$ cat src/rtl/decode_pkg.sv
// Shared decode definitions: ALU opcodes, instruction field enums, the
// accumulator register index and the packed decoded-op record.
package decode_pkg;

  localparam int unsigned NUM_REGS_P = 12;
  localparam int unsigned RA_W       = $clog2(NUM_REGS_P + 1);
  localparam int unsigned IMM_W      = 8;
  localparam int unsigned ALU_W      = 4;

  localparam logic [RA_W-1:0] ACC = RA_W'(NUM_REGS_P);

  localparam logic [ALU_W-1:0] ALU_AND = 4'd0;
  localparam logic [ALU_W-1:0] ALU_SLT = 4'd1;
  localparam logic [ALU_W-1:0] ALU_OR  = 4'd2;
  localparam logic [ALU_W-1:0] ALU_NOT = 4'd3;
  localparam logic [ALU_W-1:0] ALU_ADD = 4'd4;
  localparam logic [ALU_W-1:0] ALU_SUB = 4'd5;
  localparam logic [ALU_W-1:0] ALU_PASS = 4'd6;
  localparam logic [ALU_W-1:0] ALU_BEQ = 4'd7;
  localparam logic [ALU_W-1:0] ALU_SRL = 4'd8;
  localparam logic [ALU_W-1:0] ALU_SRA = 4'd9;
  localparam logic [ALU_W-1:0] ALU_SLL = 4'd10;

  typedef enum logic [2:0] {
    OP_RTYPE = 3'b000,
    OP_MEM   = 3'b001,
    OP_ADD   = 3'b010,
    OP_ADDI  = 3'b011,
    OP_SUB   = 3'b100,
    OP_TR    = 3'b101,
    OP_JR    = 3'b110,
    OP_SHIFT = 3'b111
  } op_e;

  typedef enum logic [1:0] {
    SUB_0 = 2'd0,
    SUB_1 = 2'd1,
    SUB_2 = 2'd2,
    SUB_3 = 2'd3
  } sub_e;

  typedef struct packed {
    logic [ALU_W-1:0] alu;
    logic [RA_W-1:0]  rs;
    logic [RA_W-1:0]  rt;
    logic [RA_W-1:0]  rd;
    logic [IMM_W-1:0] imm;
    logic             reg_write;
    logic             car_write;
    logic             sel_imm;
    logic             jump;
    logic             mem_read;
    logic             mem_write;
    logic             mem2reg;
    logic             done;
  } decoded_op_t;

endpackage

$ cat src/rtl/decode_logic.sv
// Combinational instruction decoder: raw instruction bits [8:0] to a
// decoded_op_t; every field not used by an op stays 0.
module decode_logic
  import decode_pkg::*;
#(
  parameter int INSTR_WIDTH = 9
) (
  input  logic [INSTR_WIDTH-1:0] i_instr,
  output decoded_op_t            o_op
);

  logic [8:0]      w_i;
  op_e             w_opc;
  sub_e            w_sub;
  logic [RA_W-1:0] w_f54;
  logic [RA_W-1:0] w_f32;

  assign w_i   = i_instr[8:0];
  assign w_opc = op_e'(w_i[8:6]);
  assign w_sub = sub_e'(w_i[1:0]);
  assign w_f54 = RA_W'(w_i[5:4]);
  assign w_f32 = RA_W'(w_i[3:2]);

  // Decode table.
  always_comb begin
    o_op = '0;
    case (w_opc)
      OP_RTYPE: begin
        if (w_sub == SUB_3) begin
          o_op.alu = ALU_BEQ;
          o_op.rs  = w_f54;
          o_op.rt  = w_f32 + RA_W'(8);
        end else begin
          o_op.alu       = {2'b00, w_sub};
          o_op.rs        = w_f54 + RA_W'(4);
          o_op.rt        = w_f32;
          o_op.rd        = ACC;
          o_op.reg_write = 1'b1;
        end
      end
      OP_MEM: begin
        case (w_sub)
          SUB_0: begin
            o_op.alu       = ALU_PASS;
            o_op.rs        = w_f32;
            o_op.rd        = w_f54 + RA_W'(4);
            o_op.reg_write = 1'b1;
            o_op.mem_read  = 1'b1;
            o_op.mem2reg   = 1'b1;
          end
          SUB_1: begin
            o_op.alu       = ALU_PASS;
            o_op.rs        = w_f54 + RA_W'(4);
            o_op.rt        = w_f32;
            o_op.mem_write = 1'b1;
          end
          SUB_2: begin
            o_op.alu       = ALU_ADD;
            o_op.rs        = RA_W'(w_i[5:2]);
            o_op.rd        = RA_W'(w_i[5:2]);
            o_op.imm       = IMM_W'(1);
            o_op.sel_imm   = 1'b1;
            o_op.reg_write = 1'b1;
          end
          default: begin
            o_op.alu       = ALU_NOT;
            o_op.rs        = RA_W'(w_i[5:2]);
            o_op.rd        = RA_W'(w_i[5:2]);
            o_op.reg_write = 1'b1;
          end
        endcase
      end
      OP_ADD, OP_SUB: begin
        o_op.alu       = (w_opc == OP_ADD) ? ALU_ADD : ALU_SUB;
        o_op.rs        = w_f54 + RA_W'(4);
        o_op.rt        = w_f32;
        o_op.rd        = RA_W'(w_i[1:0]) + RA_W'(8);
        o_op.reg_write = 1'b1;
        o_op.car_write = 1'b1;
      end
      OP_ADDI: begin
        o_op.alu       = ALU_ADD;
        o_op.rs        = w_f32;
        o_op.rd        = w_f54 + RA_W'(8);
        o_op.imm       = IMM_W'(w_i[1:0]);
        o_op.sel_imm   = 1'b1;
        o_op.reg_write = 1'b1;
      end
      OP_TR: begin
        o_op.alu       = ALU_PASS;
        o_op.rs        = RA_W'(w_i[2:0]) + RA_W'(5);
        o_op.rd        = RA_W'(w_i[5:3]) + RA_W'(1);
        o_op.reg_write = 1'b1;
      end
      OP_JR: begin
        o_op.alu  = ALU_PASS;
        o_op.imm  = {{(IMM_W-6){w_i[5]}}, w_i[5:0]};
        o_op.jump = 1'b1;
      end
      OP_SHIFT: begin
        if (w_sub == SUB_3) begin
          o_op.done = 1'b1;
        end else begin
          o_op.alu       = ALU_SRL + {2'b00, w_sub};
          o_op.rs        = w_f54 + RA_W'(4);
          o_op.rd        = w_f54 + RA_W'(4);
          o_op.rt        = w_f32;
          o_op.reg_write = 1'b1;
          o_op.car_write = 1'b1;
        end
      end
      default: o_op = '0;
    endcase
  end

endmodule

$ cat src/rtl/decode_stage.sv
// Decode stage: decodes accepted instructions into a DEPTH-entry FIFO of ops.
// Optional perf counters (issue_cnt/stall_cnt) are built under DECODE_PERF_EN.
module decode_stage
  import decode_pkg::*;
#(
  parameter int NUM_REGS    = 12,
  parameter int INSTR_WIDTH = 9,
  parameter int REG_WIDTH   = 8,
  parameter int OP_WIDTH    = 4,
  parameter int DEPTH       = 4
) (
  input  logic                          clk,
  input  logic                          rst_n,
  input  logic                          in_valid,
  input  logic [INSTR_WIDTH-1:0]        instruction,
  output logic                          in_ready,
  input  logic                          flush,
  output logic                          out_valid,
  input  logic                          out_ready,
  output logic [OP_WIDTH-1:0]           alu_op,
  output logic [$clog2(NUM_REGS+1)-1:0] rs_addr,
  output logic [$clog2(NUM_REGS+1)-1:0] rt_addr,
  output logic [$clog2(NUM_REGS+1)-1:0] rd_addr,
  output logic [REG_WIDTH-1:0]          imm,
  output logic                          reg_write,
  output logic                          car_write,
  output logic                          sel_imm,
  output logic                          jump,
  output logic                          mem_read,
  output logic                          mem_write,
  output logic                          mem2reg,
  output logic                          done,
  output logic                          halted,
  output logic [$clog2(DEPTH):0]        level
`ifdef DECODE_PERF_EN
  ,
  output logic [15:0]                   issue_cnt,
  output logic [15:0]                   stall_cnt
`endif
);

  localparam int RA = $clog2(NUM_REGS + 1);
  localparam int PW = $clog2(DEPTH);
  localparam int LW = PW + 1;

  decoded_op_t       r_mem [DEPTH];
  logic [PW-1:0]     r_wr_ptr;
  logic [PW-1:0]     r_rd_ptr;
  logic [LW-1:0]     r_level;
  logic              r_halted;
  decoded_op_t       w_dec;
  decoded_op_t       w_head;
  logic              w_push;
  logic              w_pop;

  decode_logic #(.INSTR_WIDTH(INSTR_WIDTH)) u_decode (
    .i_instr (instruction),
    .o_op    (w_dec)
  );

  assign out_valid = (r_level != '0);
  assign in_ready  = rst_n && !r_halted && ((r_level < LW'(DEPTH)) || out_ready);
  assign w_push    = in_valid && in_ready;
  assign w_pop     = out_valid && out_ready;

  // Queue storage, pointers and occupancy; a popped DONE drops everything behind it.
  always_ff @(posedge clk or negedge rst_n) begin
    if (!rst_n) begin
      r_wr_ptr <= '0;
      r_rd_ptr <= '0;
      r_level  <= '0;
      r_halted <= 1'b0;
      for (int k = 0; k < DEPTH; k++) r_mem[k] <= '0;
    end else if (flush) begin
      r_wr_ptr <= '0;
      r_rd_ptr <= '0;
      r_level  <= '0;
    end else if (w_pop && w_head.done) begin
      r_wr_ptr <= '0;
      r_rd_ptr <= '0;
      r_level  <= '0;
      r_halted <= 1'b1;
    end else begin
      if (w_push) begin
        r_mem[r_wr_ptr] <= w_dec;
        r_wr_ptr        <= r_wr_ptr + 1'b1;
      end
      if (w_pop) begin
        r_rd_ptr <= r_rd_ptr + 1'b1;
      end
      case ({w_push, w_pop})
        2'b10:   r_level <= r_level + 1'b1;
        2'b01:   r_level <= r_level - 1'b1;
        default: r_level <= r_level;
      endcase
    end
  end

  // Head entry, forced to zero when the queue is empty.
  always_comb begin
    w_head = '0;
    if (out_valid) begin
      w_head = r_mem[r_rd_ptr];
    end else begin
      w_head = '0;
    end
  end

  assign alu_op    = OP_WIDTH'(w_head.alu);
  assign rs_addr   = RA'(w_head.rs);
  assign rt_addr   = RA'(w_head.rt);
  assign rd_addr   = RA'(w_head.rd);
  assign imm       = REG_WIDTH'(w_head.imm);
  assign reg_write = w_head.reg_write;
  assign car_write = w_head.car_write;
  assign sel_imm   = w_head.sel_imm;
  assign jump      = w_head.jump;
  assign mem_read  = w_head.mem_read;
  assign mem_write = w_head.mem_write;
  assign mem2reg   = w_head.mem2reg;
  assign done      = w_head.done;
  assign halted    = r_halted;
  assign level     = r_level;

`ifdef DECODE_PERF_EN
  logic [15:0] r_issue_cnt;
  logic [15:0] r_stall_cnt;

  // Saturating issue and stall counters.
  always_ff @(posedge clk or negedge rst_n) begin
    if (!rst_n) begin
      r_issue_cnt <= 16'd0;
      r_stall_cnt <= 16'd0;
    end else begin
      if (w_pop && !flush && (r_issue_cnt != 16'hFFFF)) begin
        r_issue_cnt <= r_issue_cnt + 16'd1;
      end
      if (out_valid && !out_ready && (r_stall_cnt != 16'hFFFF)) begin
        r_stall_cnt <= r_stall_cnt + 16'd1;
      end
    end
  end

  assign issue_cnt = r_issue_cnt;
  assign stall_cnt = r_stall_cnt;
`endif

endmodule

$ cat config.mk
export PLATFORM = asap7
export DESIGN_NAME = decode_stage
export DESIGN_NICKNAME = d
export VERILOG_FILES = /design/src/rtl/decode_pkg.sv /design/src/rtl/decode_logic.sv /design/src/rtl/decode_stage.sv
export SDC_FILE = /design/constraint.sdc
export NUM_CORES = 1
export LEC_CHECK = 0
export ABC_CLOCK_PERIOD_IN_PS = 220
export BUFFER_PORTS_ARGS = -buffer_cell BUFx2_ASAP7_75t_R
export CAP_MARGIN = 15
export CORE_UTILIZATION = 56
export CORNER = BC
export DETAILED_ROUTE_END_ITERATION = 16
export GPL_ROUTABILITY_DRIVEN = 1
export PLACE_DENSITY = 0.79
export SYNTH_ARGS = -nofsm -noshare
export SYNTH_HDL_FRONTEND = slang
export SYNTH_HIERARCHICAL = 1
export SYNTH_MINIMUM_KEEP_SIZE = 0
export SYNTH_SLANG_ARGS = --single-unit
export TNS_END_PERCENT = 30
$ cat constraint.sdc
# times in ps, capacitances in fF
create_clock -name clk -period 220 [get_ports clk]
set_input_delay 33 -clock clk [delete_from_list [all_inputs] [get_ports clk]]
set_output_delay 33 -clock clk [all_outputs]
set_load 1 [all_outputs]
==> impl_metrics.toml <==
[clocking]
htreeDepth = 4
cts_buffer_depth = 2
cts_tree = "done"
cts_made_buffers = 17
cts_root_buf = "BUFx4"
clk_pin_slew_ps = 12
cts.sinks = 136
clock_latency_ps = 63

[placed_design]
portBuffers = 51
post-place-ws_ps = 2.379
routabilityCongestion = 0.5653
placedCellCount = 1164
dp_hpwl_mm = 1.696
dpl_cell_area_um2 = 128.0

[power_and_ir_drop]
ir_drop_uv = 7332
finalPower_uw = 3579
leakagePower_uw = 0.08511
power_density_nw_per_um2 = 25650

[setup_path]
rrSetupSlack_ps = -39
reg2regPathDepth = 11
start_kind = "register"
critical_path_buf_inv_count = 4
crit_required_ps = 187
critical_path.slowest_cell = "DFFASRHQNx1"
cp.arrival_ps = 227
endpoint_kind = "output port"
critPathTopFamily = "buffers and inverters"
path_common_cell = "BUFx6f"
max_stage_delay_ps = 43
cp_max_fo = 10
r2r-end = "r_mem[119]"
crit_chain = "BUFx3 -> BUFx6f -> BUFx6f -> NAND2x1 -> OA211x2 -> OA21x2 -> BUFx2"
reg2reg_from = "r_rd_ptr[0]"
setup.worst_path.class = "register to output port"

[run_status]
status = "finished, violations left"
violations = "setup timing"

[logic_synthesis]
ys_warn_count = 33
ys_seq_area_share_pct = 43.82
synth_area_um2 = 117.7
synth-seq-cells = 136
synthFlopType = "DFFASRHQNx1"
synth.distinct_cells = 36
synth.avg_cell_area_um2 = 0.1292
synthCells = 911
async_flop_share_pct = 100.0

[timing]
relSlewSlack_pct = 51.42
min_period_ps = 260.3
worstMarginPinSlew_ps = 155.5
clock.fmax_ghz = 3.842
fin_crit_sh_pct = 118.3
rsz0062_at_grt = "yes"
layout_setup_ws_ps = -40.27
finalHoldViolations = 0
setup_violations = 165
tns_ps = -4151
drv_slew = 0
fin_worst_skew_ps = 5.208

[layout]
antennaDiodeCount = 0
fillers = 1045
layout-drive-gt1-share_pct = 31.29
final-seq-area_um2 = 51.55
final_cell_area_um2 = 139.5
nets = 1126
syn_to_final_growth_pct = 18.56
multi_input_area_um2 = 53.42
final-instance-count-excl-fill = 1231

[routing]
viasPerCell = 7.679
antenna_left = 0
firstDrtPassIters = 4
drt-initial-drc-count = 360
drc = 0
drt_wl_total_mm = 2.898
via_count = 9453
wl_per_cell_um = 2.354

[floorplan]
io_pins = 52
core.rowCount = 53
core-area_um2 = 206.3
start_util_pct = 57.03
fp.dieW_um = 16.50
die_h_um = 16.50
dieArea_um2 = 272.1

[worst_hold_path]
worstHoldStart = "in_valid"
whs_path_depth = 3
min_delay_worst_endpoint = "r_wr_ptr[1]"
hp-class = "input pin to register"

[job]
cap_violations = 0

[grt]
grt_pass1_vias = 8220
gr-total-overflow = 0
grt_max_degree = 87
grtUsageTotal_pct = 12.69
grt_pass1_wl_mm = 4.333
-- worst reg2reg max path, stage by stage, from the launching register on --
cell         delay [ps]
DFFASRHQNx1          43
BUFx3                21
BUFx3                16
BUFx6f               12
NAND2x1              10
OA211x2              27
OAI21x1              19
BUFx6f               22
BUFx3                15
NAND2x2              14
BUFx6f               20
AO21x1               23
-- worst max path at each step --
stage / start / endpoint / slack, ps / depth (start not counted)
2_1_floorplan: level[2] / r_mem[32] / 5 / 7
3_3_place_gp: r_rd_ptr[0] / r_mem[100] / 5 / 6
3_5_place_dp: r_rd_ptr[0] / r_mem[3] / 2 / 6
4_1_cts: r_rd_ptr[0] / imm[0] / -35 / 6
5_1_grt: r_rd_ptr[0] / rd_addr[0] / -46 / 7
6_report: r_rd_ptr[0] / imm[2] / -40 / 7
-- cells in the mapped netlist, types with 2 or more instances --
cell type,count,share of area [%]
OA21x2,75,6.5
AO32x1,8,0.79
XOR2x2,4,0.55
BUFx6f,10,1.2
BUFx2,68,4.2
DFFASRHQNx1,136,44
AO221x1,3,0.37
NOR2x1,6,0.45
INVx1,144,5.4
NAND2x1,68,5.1
AND4x1,7,0.61
OR3x1,37,2.8
AOI21x1,2,0.20
NAND2x2,2,0.25
AND5x1,3,0.30
BUFx3,2,0.15
OA211x2,69,6.8
OR4x1,2,0.17
AO21x1,115,8.6
XNOR2x2,5,0.68
AND2x2,22,1.6
AND3x1,109,8.1
-- cells by family after synthesis --
| family | Yosys count | share of synthesized area [%] |
|---|---|---|
| AOI/OAI and AO/OA | 276 | 23.68 |
| and+or+nand+nor | 262 | 20.10 |
| buffers and inverters | 226 | 11.10 |
| DFF | 136 | 43.82 |
| xor gates and xnor gates | 9 | 1.227 |
| other | 2 | 0.07435 |
-- layout make-up --
class | count | area share [%]
Inverter | 145 | 4.567
Tap cell | 106 | 2.216
Multi-Input combinational cell | 547 | 38.29
Clock buffer | 24 | 3.230
Sequential cell | 136 | 36.96
Clock inverter | 8 | 0.5017
Tie cell | 137 | 4.296
Timing Repair Buffer | 128 | 9.939
-- power breakdown --
group,switching [µW],internal [µW]
Clock,400,584
Sequential,136,966
Combinational,696,795
-- timing repair --
item | 4_1_cts | 5_1_grt
hold endpoints to repair | 1 | 3
endpoints found under the setup margin | 57 | 164
setup buffers | 7 | 8
pin swaps | 55 | 46
hold buffers | 2 | 1
resized for setup | 59 | 47
gates cloned | 7 | 10
-- flip-flops by register name (all words and copies together) (netlist names) --
register,count
r_wr_ptr,2
level,3
r_rd_ptr,2
halted,1
r_mem,128
-- routing by layer --
metal | track usage, % | wire, µm | vias to the layer above
M7 | 0 | 0 | -
M6 | 0 | 0 | 0
M5 | 2.158 | 43 | 0
M4 | 2.536 | 519 | 63
M3 | 25.58 | 1421 | 963
M2 | 31.98 | 914 | 5098
M1 | - | - | 3329
-- through the flow --
stage               hold slack [ps]  utilization, %
floorplan                     16.10               -
global placement              46.53           62.04
detailed placement            46.96           62.04
CTS                           3.177           66.02
global route                  3.754           67.61
finish                        5.343           67.61
-- placed cells by master (no fill, tap or decap), types with 3 or more instances in the layout --
cell and instances:
AND2x2 21, AND3x1 109, AND4x1 7, AND5x1 3, AO21x1 115, AO221x1 3, AO32x1 8, BUFx10 17
BUFx12f 7, BUFx2 41, BUFx3 46, BUFx4 3, BUFx6f 31, BUFx8 3, DFFASRHQNx1 136, INVx1 143
INVx3 3, INVx5 3, NAND2x1 61, NAND2x2 9, NOR2x1 6, OA211x2 69, OA21x2 75, OR3x1 37
TIEHIx1 136, XNOR2x2 5, XOR2x2 4
(Power assumes the default switching activity.)
